### src/rtl/ni_local_port_pkg.sv
// ni_local_port_pkg
// Shared flit-format and node-placement constants for the local network
// interface and its route-computation helper.
//
// Flit layout (WIDTH_PORT = 16):
//   [15]    valid
//   [14:13] x destination
//   [12:11] y destination
//   [10:0]  payload
//
// Production-vector bit order (WIDTH_PV = 5):
//   [0] north (y increasing)
//   [1] east  (x increasing)
//   [2] south
//   [3] west
//   [4] local
package ni_local_port_pkg;

    localparam int WIDTH_PORT = 16;
    localparam int WIDTH_PV   = 5;
    localparam int COORD_W    = 2;

    // Field positions inside a flit; POS_X_DST/POS_Y_DST are the field LSBs.
    localparam int POS_VALID  = 15;
    localparam int POS_X_DST  = 13;
    localparam int POS_Y_DST  = 11;

    // This node's coordinates in the mesh.
    localparam int CORD_X     = 1;
    localparam int CORD_Y     = 1;

    localparam int PV_N = 0;
    localparam int PV_E = 1;
    localparam int PV_S = 2;
    localparam int PV_W = 3;
    localparam int PV_L = 4;

endpackage

### src/rtl/ni_fifo.sv
// ni_fifo
// Small circular FIFO with a combinational head output.
// The count is one bit wider than the pointers, so full and empty are never
// ambiguous. A push while full is accepted only when a pop happens in the same
// cycle. A pop while empty is ignored.
//
// Ports:
//   clk    in   1      clock, rising edge
//   reset  in   1      asynchronous active-low reset
//   push   in   1      write din this cycle
//   pop    in   1      drop the head this cycle
//   din    in   WIDTH  write data
//   dout   out  WIDTH  head entry, 0 when empty
//   full   out  1      DEPTH entries held
//   empty  out  1      no entries held
module ni_fifo #(
    parameter int WIDTH = 16,
    parameter int DEPTH = 4
) (
    input  logic             clk,
    input  logic             reset,
    input  logic             push,
    input  logic             pop,
    input  logic [WIDTH-1:0] din,
    output logic [WIDTH-1:0] dout,
    output logic             full,
    output logic             empty
);

    localparam int            AW       = $clog2(DEPTH);
    localparam logic [AW:0]   FULL_CNT = (AW+1)'(DEPTH);

    logic [WIDTH-1:0] mem [DEPTH];
    logic [AW-1:0]    wr_ptr;
    logic [AW-1:0]    rd_ptr;
    logic [AW:0]      count;
    logic             do_push;
    logic             do_pop;

    assign empty   = (count == '0);
    assign full    = (count == FULL_CNT);
    assign do_pop  = pop && !empty;
    assign do_push = push && (!full || do_pop);

    always_ff @(posedge clk or negedge reset) begin
        if (!reset) begin
            wr_ptr <= '0;
            rd_ptr <= '0;
            count  <= '0;
        end else begin
            if (do_push) wr_ptr <= wr_ptr + 1'b1;
            if (do_pop)  rd_ptr <= rd_ptr + 1'b1;
            case ({do_push, do_pop})
                2'b10:   count <= count + 1'b1;
                2'b01:   count <= count - 1'b1;
                default: count <= count;
            endcase
        end
    end

    // Storage needs no reset; the cleared count makes old contents invisible.
    always_ff @(posedge clk) begin
        if (do_push) mem[wr_ptr] <= din;
    end

    assign dout = empty ? '0 : mem[rd_ptr];

endmodule

### src/rtl/rc.sv
// rc
// Route computation for the DEC router.
// Given a destination, it marks every productive output direction relative to
// the node at (NODE_X, NODE_Y). The local bit is set only when the destination
// is this node.
//
// Ports:
//   x_dst  in   COORD_W   destination X
//   y_dst  in   COORD_W   destination Y
//   pv     out  WIDTH_PV  production vector
module rc
    import ni_local_port_pkg::*;
#(
    parameter int NODE_X = 0,
    parameter int NODE_Y = 0
) (
    input  logic [COORD_W-1:0]  x_dst,
    input  logic [COORD_W-1:0]  y_dst,
    output logic [WIDTH_PV-1:0] pv
);

    localparam logic [COORD_W-1:0] NX = COORD_W'(NODE_X);
    localparam logic [COORD_W-1:0] NY = COORD_W'(NODE_Y);

    always_comb begin
        pv = '0;
        if (x_dst > NX) pv[PV_E] = 1'b1;
        if (x_dst < NX) pv[PV_W] = 1'b1;
        if (y_dst > NY) pv[PV_N] = 1'b1;
        if (y_dst < NY) pv[PV_S] = 1'b1;
        if (x_dst == NX && y_dst == NY) pv[PV_L] = 1'b1;
    end

endmodule

### src/rtl/ni_local_port.sv
// ni_local_port
// Local-side network interface of the bufferless DEC router.
//  - Injection: the core's flits are queued. The head flit is held stable on
//    dinLocal/PVLocal until the router reports that it consumed it with
//    inj_grant.
//  - Ejection: the router cannot be stalled, so every valid doutLocal flit is
//    captured if there is room. Otherwise it is dropped and counted in
//    drop_cnt, which saturates.
//
// Handshakes: the core-side ports use valid/ready. A transfer happens on a
// rising edge where valid and ready are both high. valid must not depend on
// ready. in_ready and out_valid depend only on the queue counts.
//
// Optional build macro NI_STARVE_DETECT_EN adds a starvation detector. It
// raises starve once the injection head has waited more than STARVE_TH cycles
// without a grant. Without the macro, starve is tied low.
//
// Ports:
//   clk        in   1           clock, rising edge
//   reset      in   1           asynchronous active-low reset
//   in_valid   in   1           core injection request
//   in_ready   out  1           injection queue can accept
//   in_flit    in   WIDTH_PORT  core flit (valid bit ignored, forced to 1)
//   dinLocal   out  WIDTH_PORT  head flit to router local input, 0 when empty
//   PVLocal    out  WIDTH_PV    production vector of head flit, 0 when empty
//   inj_grant  in   1           router consumed the local flit this cycle
//   doutLocal  in   WIDTH_PORT  router ejection flit
//   out_valid  out  1           ejected flit available
//   out_ready  in   1           core accepts ejected flit
//   out_flit   out  WIDTH_PORT  ejected head flit, 0 when empty
//   drop_cnt   out  16          saturating count of dropped ejections
//   starve     out  1           injection head starving
module ni_local_port
    import ni_local_port_pkg::*;
#(
    parameter int INJ_DEPTH = 4,
    parameter int EJ_DEPTH  = 4
`ifdef NI_STARVE_DETECT_EN
    ,
    parameter int STARVE_TH = 15
`endif
) (
    input  logic                  clk,
    input  logic                  reset,
    input  logic                  in_valid,
    output logic                  in_ready,
    input  logic [WIDTH_PORT-1:0] in_flit,
    output logic [WIDTH_PORT-1:0] dinLocal,
    output logic [WIDTH_PV-1:0]   PVLocal,
    input  logic                  inj_grant,
    input  logic [WIDTH_PORT-1:0] doutLocal,
    output logic                  out_valid,
    input  logic                  out_ready,
    output logic [WIDTH_PORT-1:0] out_flit,
    output logic [15:0]           drop_cnt,
    output logic                  starve
);

    localparam logic [WIDTH_PORT-1:0] VALID_MASK = WIDTH_PORT'(1) << POS_VALID;

    // ---------------- injection path ----------------
    logic                  inj_full;
    logic                  inj_empty;
    logic                  inj_push;
    logic                  inj_pop;
    logic [WIDTH_PORT-1:0] inj_head;
    logic [WIDTH_PV-1:0]   rc_pv;

    // A full queue never accepts a push, even when a pop happens in the same cycle.
    assign in_ready = !inj_full;
    assign inj_push = in_valid && !inj_full;
    assign inj_pop  = inj_grant && !inj_empty;

    ni_fifo #(
        .WIDTH (WIDTH_PORT),
        .DEPTH (INJ_DEPTH)
    ) u_inj_fifo (
        .clk   (clk),
        .reset (reset),
        .push  (inj_push),
        .pop   (inj_pop),
        .din   (in_flit | VALID_MASK),
        .dout  (inj_head),
        .full  (inj_full),
        .empty (inj_empty)
    );

    rc #(
        .NODE_X (CORD_X),
        .NODE_Y (CORD_Y)
    ) u_rc (
        .x_dst (inj_head[POS_X_DST +: COORD_W]),
        .y_dst (inj_head[POS_Y_DST +: COORD_W]),
        .pv    (rc_pv)
    );

    assign dinLocal = inj_head;
    // The zero head of an empty queue still decodes to a direction, so mask it.
    assign PVLocal  = inj_empty ? '0 : rc_pv;

    // ---------------- ejection path ----------------
    logic ej_full;
    logic ej_empty;
    logic ej_push;
    logic ej_pop;
    logic ej_in_valid;
    logic drop;

    assign ej_in_valid = doutLocal[POS_VALID];
    assign ej_pop      = out_ready && !ej_empty;
    // A full queue can still take the incoming flit when the head leaves this cycle.
    assign ej_push     = ej_in_valid && (!ej_full || ej_pop);
    assign drop        = ej_in_valid && ej_full && !ej_pop;

    ni_fifo #(
        .WIDTH (WIDTH_PORT),
        .DEPTH (EJ_DEPTH)
    ) u_ej_fifo (
        .clk   (clk),
        .reset (reset),
        .push  (ej_push),
        .pop   (ej_pop),
        .din   (doutLocal),
        .dout  (out_flit),
        .full  (ej_full),
        .empty (ej_empty)
    );

    assign out_valid = !ej_empty;

    always_ff @(posedge clk or negedge reset) begin
        if (!reset) begin
            drop_cnt <= '0;
        end else if (drop && drop_cnt != 16'hFFFF) begin
            drop_cnt <= drop_cnt + 1'b1;
        end
    end

    // ---------------- starvation detect ----------------
`ifdef NI_STARVE_DETECT_EN
    localparam logic [7:0] STARVE_LIM = 8'(STARVE_TH);

    logic [7:0] wait_cnt;
    logic       starve_q;

    // Reaching the else branch implies a non-empty queue with no grant.
    // starve follows the count one cycle late, but a pop or an empty queue
    // clears it immediately.
    always_ff @(posedge clk or negedge reset) begin
        if (!reset) begin
            wait_cnt <= '0;
            starve_q <= 1'b0;
        end else if (inj_pop || inj_empty) begin
            wait_cnt <= '0;
            starve_q <= 1'b0;
        end else begin
            starve_q <= (wait_cnt >= STARVE_LIM);
            if (wait_cnt != 8'hFF) wait_cnt <= wait_cnt + 1'b1;
        end
    end

    assign starve = starve_q;
`else
    assign starve = 1'b0;
`endif

endmodule
### config.mk
export PLATFORM = asap7
export DESIGN_NAME = ni_local_port
export DESIGN_NICKNAME = d
export VERILOG_FILES = /design/src/rtl/ni_local_port_pkg.sv /design/src/rtl/ni_fifo.sv /design/src/rtl/rc.sv /design/src/rtl/ni_local_port.sv
export SDC_FILE = /design/constraint.sdc
export NUM_CORES = 1
export LEC_CHECK = 0
export ABC_AREA = 1
export BUFFER_PORTS_ARGS = -buffer_cell BUFx2_ASAP7_75t_R
export CAP_MARGIN = 20
export CORE_UTILIZATION = 55
export CORNER = TC
export CTS_BUF_LIST = BUFx2_ASAP7_75t_R BUFx4_ASAP7_75t_R BUFx8_ASAP7_75t_R
export DETAILED_ROUTE_END_ITERATION = 12
export HOLD_SLACK_MARGIN = 15.0
export PLACE_DENSITY = 0.8
export SETUP_SLACK_MARGIN = 20.0
export SYNTH_ARGS = -nofsm -noshare
export SYNTH_HDL_FRONTEND = slang
export SYNTH_SLANG_ARGS = --single-unit
### constraint.sdc
# times in ps, capacitances in fF
create_clock -name clk -period 260 [get_ports clk]
set_clock_uncertainty 5 [all_clocks]
set_input_delay 39 -clock clk [delete_from_list [all_inputs] [get_ports clk]]
set_output_delay 39 -clock clk [all_outputs]
set_load 2 [all_outputs]
# == Yosys cells after proc, flatten, opt, wreduce, memory -nomap -nowiden ==
# Memory sizes are Yosys's and may differ from the RTL's.
# Index checks and enable logic that the tools add are counted.
# classes
add_sub_neg,9
order_cmp,4
eq_ne,9
n_mux,14
reduce_logical,24
# ops
op,n
$mux W16,2
$add A16 B1 Y16 const B,1
$ne A16 B16 Y1 const B,1
$logic_and A1 B1 Y1,12
$pmux W3 S2,2
$mux W1,9
$add A2 B1 Y2 const B,4
$eq A2 B1 Y1 const B,4
$add A3 B1 Y3 const B,2
$eq A3 B3 Y1 const B,2
$logic_not A3 Y1,2
$sub A3 B1 Y3 const B,2
$logic_not A1 Y1,5
$mux W5,1
$eq A2 B2 Y1 const B,2
$gt A2 B1 Y1 const B,2
$lt A2 B1 Y1 const B,2
$reduce_bool A2 Y1,2
$logic_or A1 B1 Y1,3
# word_totals
regBits,30
ramBits,124
mem_count,2
# memory_table
memory,words,width,rd,rd_ports_with_merged_regs,write_ports,line_no,rtl
u_ej_fifo.mem,4,16,1,0,1,ni_fifo.sv:33,logic [WIDTH-1:0] mem [DEPTH];
u_inj_fifo.mem,4,15,1,0,1,ni_fifo.sv:33,

# == Logic depth before layout (Yosys ltp) ==
# Gate-level depths: netlist of the first run.
# logic_depth
ltp_word,8
ltp_mapped,9
ltp_nobuf,8

# == Modules after synthesis ==
# From an unflattened synthesis of the first run, not the netlist that was laid out.
# unflattened
hier_cells,845
area_unflattened_um2,112.776
# by_module_without_submodules
module,instances,cells_per_inst,area_per_inst_um2
ni_fifo,2,345,47.093
ni_local_port,1,146,17.773
rc,1,9,0.816

# == Worst setup path before layout of the first run ==
# Ideal clock, no wire load.
# synth_path
path_type,reg-to-output
start,register u_ej_fifo.count[0]
end,output out_flit[10]
t_arrival_ps,225.3
required_time_ps,216.0
setup_slack_ps,-9.3
stages_incl_launch_ff,5
path_buffers,1
path_cell_list,DFFASRHQNx1 NAND2x1 NOR2x1 BUFx2 AOI21x1
# synth_between
elab_chain_len,2
# synth_rtl
item,line_no,rtl
from (decl),ni_fifo.sv:36,logic [AW:0] count;
from (signal assigned),ni_fifo.sv:54,2'b10: count <= count + 1'b1;
from (signal assigned),ni_fifo.sv:55,2'b01: count <= count - 1'b1;
from (signal assigned),ni_fifo.sv:56,default: count <= count;
$logic_not A3 Y1,ni_fifo.sv:40,assign empty = (count == '0);
$mux W16,ni_fifo.sv:66,assign dout = empty ? '0 : mem[rd_ptr];
to (decl),ni_local_port.sv:54,"output logic [WIDTH_PORT-1:0] out_flit,"
# Every way passes these cells.

# == Final worst setup path of the first run ==
# layout_path
start,register u_inj_fifo.rd_ptr[1]
end,output PVLocal[4]
# layout_between
elab_chain_len,6
elab_cells_between_ends,7
cone_classes,eq/ne: 2; mux: 3; reduce/logical: 1; memory: 1
# layout_rtl
item,line_no,rtl
from (decl),ni_fifo.sv:35,logic [AW-1:0] rd_ptr;
from (signal assigned),ni_fifo.sv:52,if (do_pop) rd_ptr <= rd_ptr + 1'b1;
$mem_v2 Z4 W15 (*),n/a,
$mux W16 (*),ni_fifo.sv:66,
$eq A2 B1 Y1,rc.sv:31,if (x_dst == NX && y_dst == NY) pv[PV_L] = 1'b1;
$logic_and A1 B1 Y1 (*),rc.sv:31,
$mux W1 (*),rc.sv:31,
$mux W5 (*),ni_local_port.sv:99,assign PVLocal = inj_empty ? '0 : rc_pv;
to (decl),ni_local_port.sv:49,"output logic [WIDTH_PV-1:0] PVLocal,"
# Mark *: on every way between the ends. The rest lies on a longest branch, timed or not.

==> metrics.md, run 1 <==
| Metric | Value |
|---|---|
| Status | `finished with violations` |
| Failing checks | `negative setup slack` |
| Port-buffer cells | `90` |
| Reg clk slew, reported paths | `19 ps` |
| Crit-path max FO | `6` |
| Die Width | `~16 um` |
| TritonRoute pass-1 iters | `4` |
| #FFs+latches synth | `154` |
| First-pass GRT wire length | `between 3 and 4 mm` |
| Hold depth | `5` |
| GP Congestion | `about 0.55` |
| Vias after detailed routing | `8586` |
| Post-route worst setup slack | `-86.3 ps` |
| Die Y | `~16 um` |
| Leak | `about 0.15 uW` |
| XOR/XNOR Fraction of Synth Area | `0.0273` |
| Syn avg cell area | `0.138 sq um` |
| Core area | `approximately 200 sq um` |
| Simple-gate share of the synthesized area | `0.208` |
| TritonCTS clock tree | `done` |
| Area growth syn-to-layout | `41.0%` |
| Fmax | `2.89 GHz` |
| R2r worst-path depth | `9` |
| Synth Cell Area | `112 sq um` |
| WP data required | `216 ps` |
| Final count of hold timing violations | `0` |
| Sequential area share after synthesis | `0.424` |
| Combinational share of power | `0.562` |
| Clock root buffer | `BUFx4` |
| CTS H-tree depth | `4` |
| Overflow after GRT | `0` |
| # nets final | `roughly 1200` |
| Pre-CTS setup slack | `-11.3 ps` |
| Sw Ratio | `0.386` |
| Area fraction in compound gates after synthesis | `0.275` |
| Worst setup EP type | `output port` |
| Sequential Power Share | `0.322` |
| Effective utilization at floorplan | `0.561` |
| Top Ports | `93` |
| Max Cap Violations | `0` |
| Post-layout minimum cycle time | `346 ps` |
| PwrDens | `30100 nW/um^2` |
| Fin cells | `1261` |
| WL per Instance | `2.00 um` |
| Setup-failing EPs final | `around 120` |
| RSZ-0062 raised after global routing | `true` |
| WS Path Type | `reg -> out` |
| Final period util | `1.33` |
| Vias in the first global route | `~8200` |
| Vias per cell | `6.81` |
| Count of different cell masters after synthesis | `33` |
| M4 routed wirelength | `213 um` |
| DR iter-0 viols | `107` |
| Placed insts | `1054` |
| Clock Path Buffers | `2` |
| Largest net degree at the start of global routing | `31` |
| M3 wire len | `1.39 mm` |
| Worst slew margin | `0.573` |
| Hold Path Class | `in -> reg` |
| Mapped Cells | `just over 800` |
| Max-slew violations | `0` |
| Layout cell share with drive strength beyond 1 | `0.494` |
| CTS Sinks | `between 150 and 200` |
| Area after DPL | `131 sq um` |
| FP Rows | `between 50 and 60` |
| Dpl hpwl | `1.40 mm` |
| Clock share of power | `0.116` |
| Peak supply drop | `11300 uV` |
| WP data arrival | `302 ps` |
| Final antenna-violating net count | `0` |
| Combinational family with the most area after synthesis | `compound AO/OA/AOI/OAI gates` |
| TritonCTS buffer count | `17` |
| Psw | `1840 uW` |
| Routed WL | `around 2.5 mm` |
| Total track usage | `0.115` |
| Internal power | `2920 uW` |
| Yosys warnings | `1` |
| M2 wire length | `about 860 um` |
| Number of remaining DRC errors | `0` |
| Crit start category | `register` |
| Adder-Cell Fraction of Synth Area | `0` |
| Setup TNS Final | `-3884 ps` |
| Die area | `around 270 sq um` |
| Post-Layout Inst Area | `158 sq um` |
| Ant. Diodes | `0` |
| Worst-margin pin slew | `around 140 ps` |
| Worst skew pair latency | `80 ps` |
## final cells by class
cell class,instances,area [sq um]
Sequential cell,154,47.5
Fill cell,827,42.0
Tie cell,31,1.36
Timing Repair Buffer,335,33.9
Clock buffer,20,3.32
Tap cell,104,3.03
Inverter,42,2.49
Multi-Input combinational cell,564,65.0
Clock inverter,11,1.50
## power by group through the flow
| stage | registers, uW | clock network [uW] | logic (uW) |
|---|---|---|---|
| 5_1_grt | 1550 | 576 | 2780 |
| 6_report | 1530 | 554 | 2670 |
| 3_5_place_dp | 1540 | 0 | 2150 |
| 2_1_floorplan | 1530 | 0 | 1720 |
| 3_3_place_gp | 1540 | 0 | 2130 |
| 4_1_cts | 1520 | 553 | 2530 |
## path summary, 6_finish.rpt
| path | slack, ps | from | end |
|---|---|---|---|
| max in group asynchronous | 189 | reset | u_inj_fifo.count[1] |
| hold reg to reg | 45 | u_inj_fifo.mem[0][9] | u_inj_fifo.mem[0][9] |
| setup / recovery | -86 | u_inj_fifo.rd_ptr[1] | PVLocal[4] |
| min in group asynchronous | 26 | reset | u_ej_fifo.count[2] |
| hold / removal | 17 | in_flit[11] | u_inj_fifo.mem[3][11] |
| setup reg to reg | -31 | u_ej_fifo.count[1] | u_ej_fifo.mem[2][0] |
## metrics by stage
stage                     power (uW)  hold WS [ps]  utilization
after floorplan                 3260          12.8            -
after global placement          3660          44.8        0.655
after detailed placement        3690          45.0        0.655
after CTS                       4600          16.0        0.770
after global routing            4910          14.2        0.790
final                           4760          17.2        0.790
## synth_stat cells, drive strengths merged
library cell	number	area (sq um)
AND2	12	1.34
AND3	16	1.63
AO21	147	12.9
AOI21	70	8.16
AOI211	1	0.175
BUF	52	5.31
DFFASRHQN	30	11.4
DFFHQN	124	36.2
INV	42	1.94
NAND2	100	9.39
NAND3	4	0.642
NOR2	105	9.94
NOR3	1	0.160
OA21	2	0.204
OAI21	79	9.21
OAI22	2	0.292
OR2	2	0.175
OR4	1	0.102
TIEHI	1	0.0437
TIELO	1	0.0437
XNOR2	2	0.321
XOR2	17	2.74
## critical path: stages (launching register included)
cell	delay [ps]
DFFASRHQNx1	70
BUFx6f	29
BUFx6f	20
OAI21x1	12
OAI22x1	24
NOR2x1	19
NAND2x1	16
NOR2x1	11
BUFx3	21
## metal layers
metal,vias up,part of all wire,global-route usage
M1,3316,-,-
M2,4725,0.34,0.237
M3,475,0.55,0.261
M4,70,0.085,0.0298
M5,0,0.023,0.0266
M6,0,0,0
M7,-,0,0
## layout by cell type, fill, tap and decap left out, types with 16 or more instances in the layout
master / netlist / routed
INVx1: 38 / 16
NAND2x1: 89 / 20
DFFASRHQNx1: 30 / 30
NOR2x2: 13 / 58
AOI21x1: 70 / 70
AO21x1: 147 / 147
NOR2x1: 92 / 47
BUFx8: 0 / 18
BUFx3: 9 / 123
BUFx6f: 12 / 51
NAND2x2: 11 / 80
DFFHQNx1: 124 / 124
TIEHIx1: 1 / 30
BUFx12f: 2 / 19
OAI21x1: 79 / 79
BUFx2: 26 / 133
XOR2x2: 16 / 16
## state kept, by name, summed over array words and instances, names as in the netlist
name,flops
u_inj_fifo.wr_ptr,2
u_ej_fifo.mem,64
drop_cnt,16
u_ej_fifo.wr_ptr,2
u_ej_fifo.count,3
u_inj_fifo.rd_ptr,2
u_inj_fifo.mem,60
u_ej_fifo.rd_ptr,2
u_inj_fifo.count,3
## logic make-up (layout without fill, tap and decap cells)
group	count (synthesis)	in the layout
AO/OA/AOI/OAI	301	301
XOR/XNOR	19	19
other	2	31
buffers and inverters	94	408
flip-flops	154	154
AND/OR/NAND/NOR	241	244
## timing repair
action | 4_1_cts | 5_1_grt
endpoints found under the hold margin | 154 | 1
resized for setup | 150 | 48
pin swaps | 86 | 23
hold buffers | 82 | 1
cloned | 22 | 3
endpoints found under the setup margin | 163 | 201
setup buffers | 49 | 19
Power figures use the tool's default switching activity.
==> run 2: changes to the inputs <==
Settings changed: SETUP_SLACK_MARGIN 20.0 to unset, TNS_END_PERCENT set to 1.
==> metrics.md, run 2 (synthesis results as in run 1) <==
| Metric | Value |
|---|---|
| FP Rows | `52` |
| CTS Sinks | `154` |
| Final count of hold timing violations | `0` |
| Worst setup endpoint | `PVLocal[4]` |
| Failing checks | `negative setup slack` |
| Fmax | `2.90 GHz` |
| CTS H-tree depth | `4` |
| WP data required | `216 ps` |
| Clock root buffer | `BUFx4` |
| Status | `finished with violations` |
| Die Width | `16.3 um` |
| Final antenna-violating net count | `0` |
| Vias after detailed routing | `about 7600` |
| Pre-CTS setup slack | `0.0378 ps` |
| Peak supply drop | `9920 uV` |
| PwrDens | `between 30000 and 40000 nW/um^2` |
| Crit start category | `register` |
| Dpl hpwl | `roughly 1.4 mm` |
| Worst setup path start | `u_inj_fifo.rd_ptr[1]` |
| Crit-path max FO | `9` |
| Overflow after GRT | `0` |
| Top Ports | `93` |
| RR Endpoint | `u_ej_fifo.mem[0][9]` |
| TritonRoute pass-1 iters | `2` |
| TritonCTS clock tree | `done` |
| Reg2Reg Setup Slack | `-3 ps` |
| Largest Register | `u_ej_fifo.mem` |
| Total track usage | `0.0964` |
| # nets final | `1106` |
| WS Path Type | `reg -> out` |
| Commonest non-fill, non-tap cell in the layout | `BUFx2` |
| Max Cap Violations | `0` |
| Worst skew pair latency | `79 ps` |
| DR iter-0 viols | `167` |
| Post-layout minimum cycle time | `344 ps` |
| Effective utilization at floorplan | `0.561` |
| RSZ-0062 raised after global routing | `true` |
| Vias per cell | `6.44` |
| Vias in the first global route | `7611` |
| Max-slew violations | `0` |
| Hold Path Class | `in -> reg` |
| Worst r2r src | `u_ej_fifo.count[1]` |
| Leak | `0.117 uW` |
| Hold Slack | `about 17 ps` |
| Worst-margin pin slew | `135 ps` |
| Core area | `roughly 200 sq um` |
| Die Y | `16.3 um` |
| Worst setup EP type | `output port` |
| Die area | `265 sq um` |
| R2r worst-path depth | `6` |
| Reg clk slew, reported paths | `just under 20 ps` |
| Biggest regs | `u_ej_fifo.mem (64), u_inj_fifo.mem (60), drop_cnt (16)` |
| First-pass GRT wire length | `3.39 mm` |
| Final period util | `1.32` |
| Number of remaining DRC errors | `0` |
| Routed WL | `1.99 mm` |
| Most frequent cells in the layout | `152 x BUFx2, 147 x AO21x1, 124 x DFFHQNx1` |
| Port-buffer cells | `90` |
| Layout cell share with drive strength beyond 1 | `0.345` |
| TritonCTS buffer count | `17` |
| Worst slew margin | `0.577` |
| WL per Instance | `1.68 um` |
| Area growth syn-to-layout | `23.5%` |
| Largest net degree at the start of global routing | `34` |
| Clock Path Buffers | `2` |
| WP data arrival | `300 ps` |
| Ant. Diodes | `0` |
| Max FFs per register | `64` |
| Post-route worst setup slack | `-84.4 ps` |
| Setup-failing EPs final | `between 40 and 50` |
| GP Congestion | `0.549` |
-- run 2: what timing repair did --
| item | CTS | global route |
|---|---|---|
| pin swaps | 16 | 3 |
| setup buffers | 1 | 2 |
| hold endpoints to repair | 154 | 1 |
| hold buffers | 95 | 1 |
| resized for setup | 30 | 34 |
| setup endpoints to repair | 45 | 106 |
-- run 2: worst max-delay path, stage by stage, from the launching register on --
cell and delay [ps]:
DFFASRHQNx1 69, INVx2 14, BUFx6f 24, AO21x1 23, AO21x1 22, AND2x2 23, NAND2x1 13, NOR2x1 13
BUFx3 20
-- run 2: worst min path at each step --
stage,start,endpoint,slack [ps],depth (start not counted)
finish,in_flit[2],u_inj_fifo.mem[1][2],17,5
global route,in_flit[6],u_inj_fifo.mem[1][6],15,5
CTS,doutLocal[14],u_ej_fifo.mem[1][14],15,5
detailed placement,u_ej_fifo.mem[1][15],u_ej_fifo.mem[1][15],45,1
global placement,u_ej_fifo.mem[2][15],u_ej_fifo.mem[2][15],45,1
floorplan,reset,drop_cnt[0],13,0
-- run 2: area by class of cell --
type,instances,area (sq um)
fill,1017,61.6
multi-input combinational,561,57.6
sequential,154,47.5
timing repair buffer,262,22.3
clock buffer,20,3.22
tap,104,3.03
inverter,42,2.14
tie,31,1.36
clock inverter,12,1.33
-- run 2: metrics by stage --
step	instance area, sq um	utilization	total power [uW]	instances	TNS [ps]
after detailed placement	125	0.626	3580	1055	0
after CTS	138	0.687	4180	1183	-2728
after global placement	125	0.626	3550	1055	0
after global routing	139	0.692	4360	1186	-3334
final	139	0.692	4200	1186	-2697
after floorplan	114	-	3110	840	-20.8
-- run 2: report_power, final --
group          switching, uW  total, uW  internal (uW)
Combinational           1080       2150           1070
Clock                    281        540            258
Sequential               245       1510           1270
-- run 2: routing by layer --
layer / vias to the layer above / GRT usage / wire length [um]
M4: 59 / 0.0310 / 159
M2: 4110 / 0.206 / 738
M1: 3158 / - / -
M7: - / 0 / 0
M6: 0 / 0 / 0
M3: 309 / 0.208 / 1050
M5: 0 / 0.0215 / 50
==> run 3: changes to the inputs <==
Settings changed: CORE_UTILIZATION 55 to 54, CTS_BUF_LIST BUFx2_ASAP7_75t_R BUFx4_ASAP7_75t_R BUFx8_ASAP7_75t_R to BUFx8_ASAP7_75t_R BUFx16f_ASAP7_75t_R, PLACE_DENSITY 0.8 to 0.79.
==> metrics.md, run 3 (synthesis results as in run 1) <==
| Metric | Value |
|---|---|
| Commonest non-fill, non-tap cell in the layout | `AO21x1` |
| Worst setup EP type | `output port` |
| Fmax | `2.90 GHz` |
| Vias per cell | `6.62` |
| CTS Sinks | `roughly 150` |
| RSZ-0062 raised after global routing | `true` |
| Reg clk slew, reported paths | `15 ps` |
| Worst slew margin | `0.550` |
| Post-route worst setup slack | `-85.4 ps` |
| Biggest regs | `u_ej_fifo.mem (64), u_inj_fifo.mem (60), drop_cnt (16)` |
| Final antenna-violating net count | `0` |
| FP Rows | `53` |
| Area growth syn-to-layout | `26.9%` |
| Setup TNS Final | `-2811 ps` |
| Clock Path Buffers | `2` |
| Final count of hold timing violations | `0` |
| Setup-failing EPs final | `58` |
| Largest Register | `u_ej_fifo.mem` |
| Overflow after GRT | `0` |
| Dpl hpwl | `1.37 mm` |
| Leak | `~0.12 uW` |
| DR iter-0 viols | `approximately 150` |
| Vias after detailed routing | `7749` |
| Vias in the first global route | `approximately 7400` |
| Worst r2r src | `u_ej_fifo.count[0]` |
| Die Y | `roughly 16 um` |
| Area of the multi-input gates | `between 50 and 60 sq um` |
| WS Path Type | `reg -> out` |
| Worst setup path start | `u_inj_fifo.rd_ptr[1]` |
| Clock share of power | `0.194` |
| PwrDens | `32300 nW/um^2` |
| Reg area | `47.5 sq um` |
| Most frequent cells in the layout | `147 x AO21x1, 136 x BUFx2, 124 x DFFHQNx1` |
| Ant. Diodes | `0` |
| First-pass GRT wire length | `3.33 mm` |
| Top Ports | `93` |
| Largest net degree at the start of global routing | `33` |
| WL per Instance | `1.71 um` |
| Die area | `269 sq um` |
| Port-buffer cells | `90` |
| Status | `finished with violations` |
| Sw Ratio | `0.367` |
| Hold Path Class | `in -> async` |
| Combinational share of power | `0.474` |
| Crit start category | `register` |
| Sequential Power Share | `0.332` |
| TritonRoute pass-1 iters | `2` |
| WP data required | `216 ps` |
| Max FFs per register | `64` |
| Clock root buffer | `BUFx8` |
| Layout cell share with drive strength beyond 1 | `0.336` |
| Total track usage | `0.0944` |
| WP data arrival | `301 ps` |
| Crit-path max FO | `5` |
| Number of remaining DRC errors | `0` |
| Pwr Total | `roughly 4600 uW` |
| Layout fillers | `between 1000 and 1500` |
| Hold Slack | `approximately 18 ps` |
| Post-layout minimum cycle time | `between 300 and 400 ps` |
| Die Width | `roughly 16 um` |
| Max Cap Violations | `0` |
| CTS H-tree depth | `4` |
| Peak supply drop | `10500 uV` |
| Failing checks | `negative setup slack` |
| Reg2Reg Setup Slack | `-12 ps` |
| # nets final | `~1100` |
| Routed WL | `roughly 2.0 mm` |
| GP Congestion | `0.544` |
| TritonCTS buffer count | `17` |
| Max-slew violations | `0` |
| Psw | `1690 uW` |
| Core area | `206 sq um` |
| Worst skew pair latency | `82 ps` |
| Internal power | `2900 uW` |
| Worst-margin pin slew | `about 140 ps` |
| Final period util | `1.33` |
| Effective utilization at floorplan | `0.546` |
| TritonCTS clock tree | `done` |
## run 3: changes by cell type in the layout (fill, tap and decap cells not counted), moves of 4 or more
| cell | delta |
|---|---|
| BUFx12f | +4 |
| INVx3 | -4 |
| BUFx3 | -6 |
| BUFx2 | -16 |
| BUFx16f | +18 |
| BUFx8 | -15 |
## run 3: routing by layer
layer / share of wire / wire length, um / global-route usage / vias up
M3: 0.52 / 1050 / 0.202 / 348
M2: 0.36 / 727 / 0.202 / 4212
M7: 0 / 0 / 0 / -
M5: 0.029 / 59 / 0.0253 / 0
M1: - / - / - / 3123
M6: 0 / 0 / 0 / 0
M4: 0.081 / 163 / 0.0292 / 66
## run 3: path summary, 6_finish.rpt
check                                  endpoint  depth (start not counted)
max in group asynchronous   u_ej_fifo.wr_ptr[0]                          4
min                                 drop_cnt[1]                          4
min in group clk           u_inj_fifo.mem[1][9]                          5
max                                  PVLocal[4]                          8
min reg2reg                u_ej_fifo.mem[1][15]                          1
max reg2reg                 u_ej_fifo.mem[2][5]                          6
## run 3: layout make-up
class | count | area share
timing repair buffer | 244 | 0.151
sequential | 154 | 0.334
inverter | 42 | 0.0147
multi-input combinational | 561 | 0.407
clock inverter | 12 | 0.0193
tie | 31 | 0.00952
tap | 106 | 0.0217
clock buffer | 20 | 0.0430
## run 3: timing repair
| item | CTS | global route |
|---|---|---|
| endpoints found under the setup margin | 58 | 106 |
| setup buffers | 1 | 2 |
| pin swaps | 9 | 10 |
| resized for setup | 48 | 28 |
| gates cloned | 0 | 1 |
| hold buffers | 73 | 11 |
| hold endpoints to repair | 154 | 20 |
## run 3: worst max-delay path, stage by stage, from the launching register on
cell and delay, ps:
DFFASRHQNx1 70, INVx2 20, BUFx6f 23, AO21x1 22
AO21x1 23, AND2x4 21, NAND2x1 13, NOR2x1 10
BUFx3 20
## run 3: through the flow
stage	std cells	cell area [sq um]	util	worst slack, ps
after floorplan	840	114	-	-3.98
after global placement	1051	125	0.608	-5.94
after detailed placement	1051	125	0.608	-10.1
after CTS	1157	140	0.682	-87.3
after global routing	1170	142	0.693	-94.5
final	1170	142	0.693	-85.4
## run 3: power groups by stage
stage / logic (uW) / clock network (uW) / registers (uW)
final: 2180 / 889 / 1530
after global routing: 2280 / 919 / 1550
after CTS: 2120 / 893 / 1530
after detailed placement: 2010 / 0 / 1540
after global placement: 1990 / 0 / 1540
after floorplan: 1580 / 0 / 1530
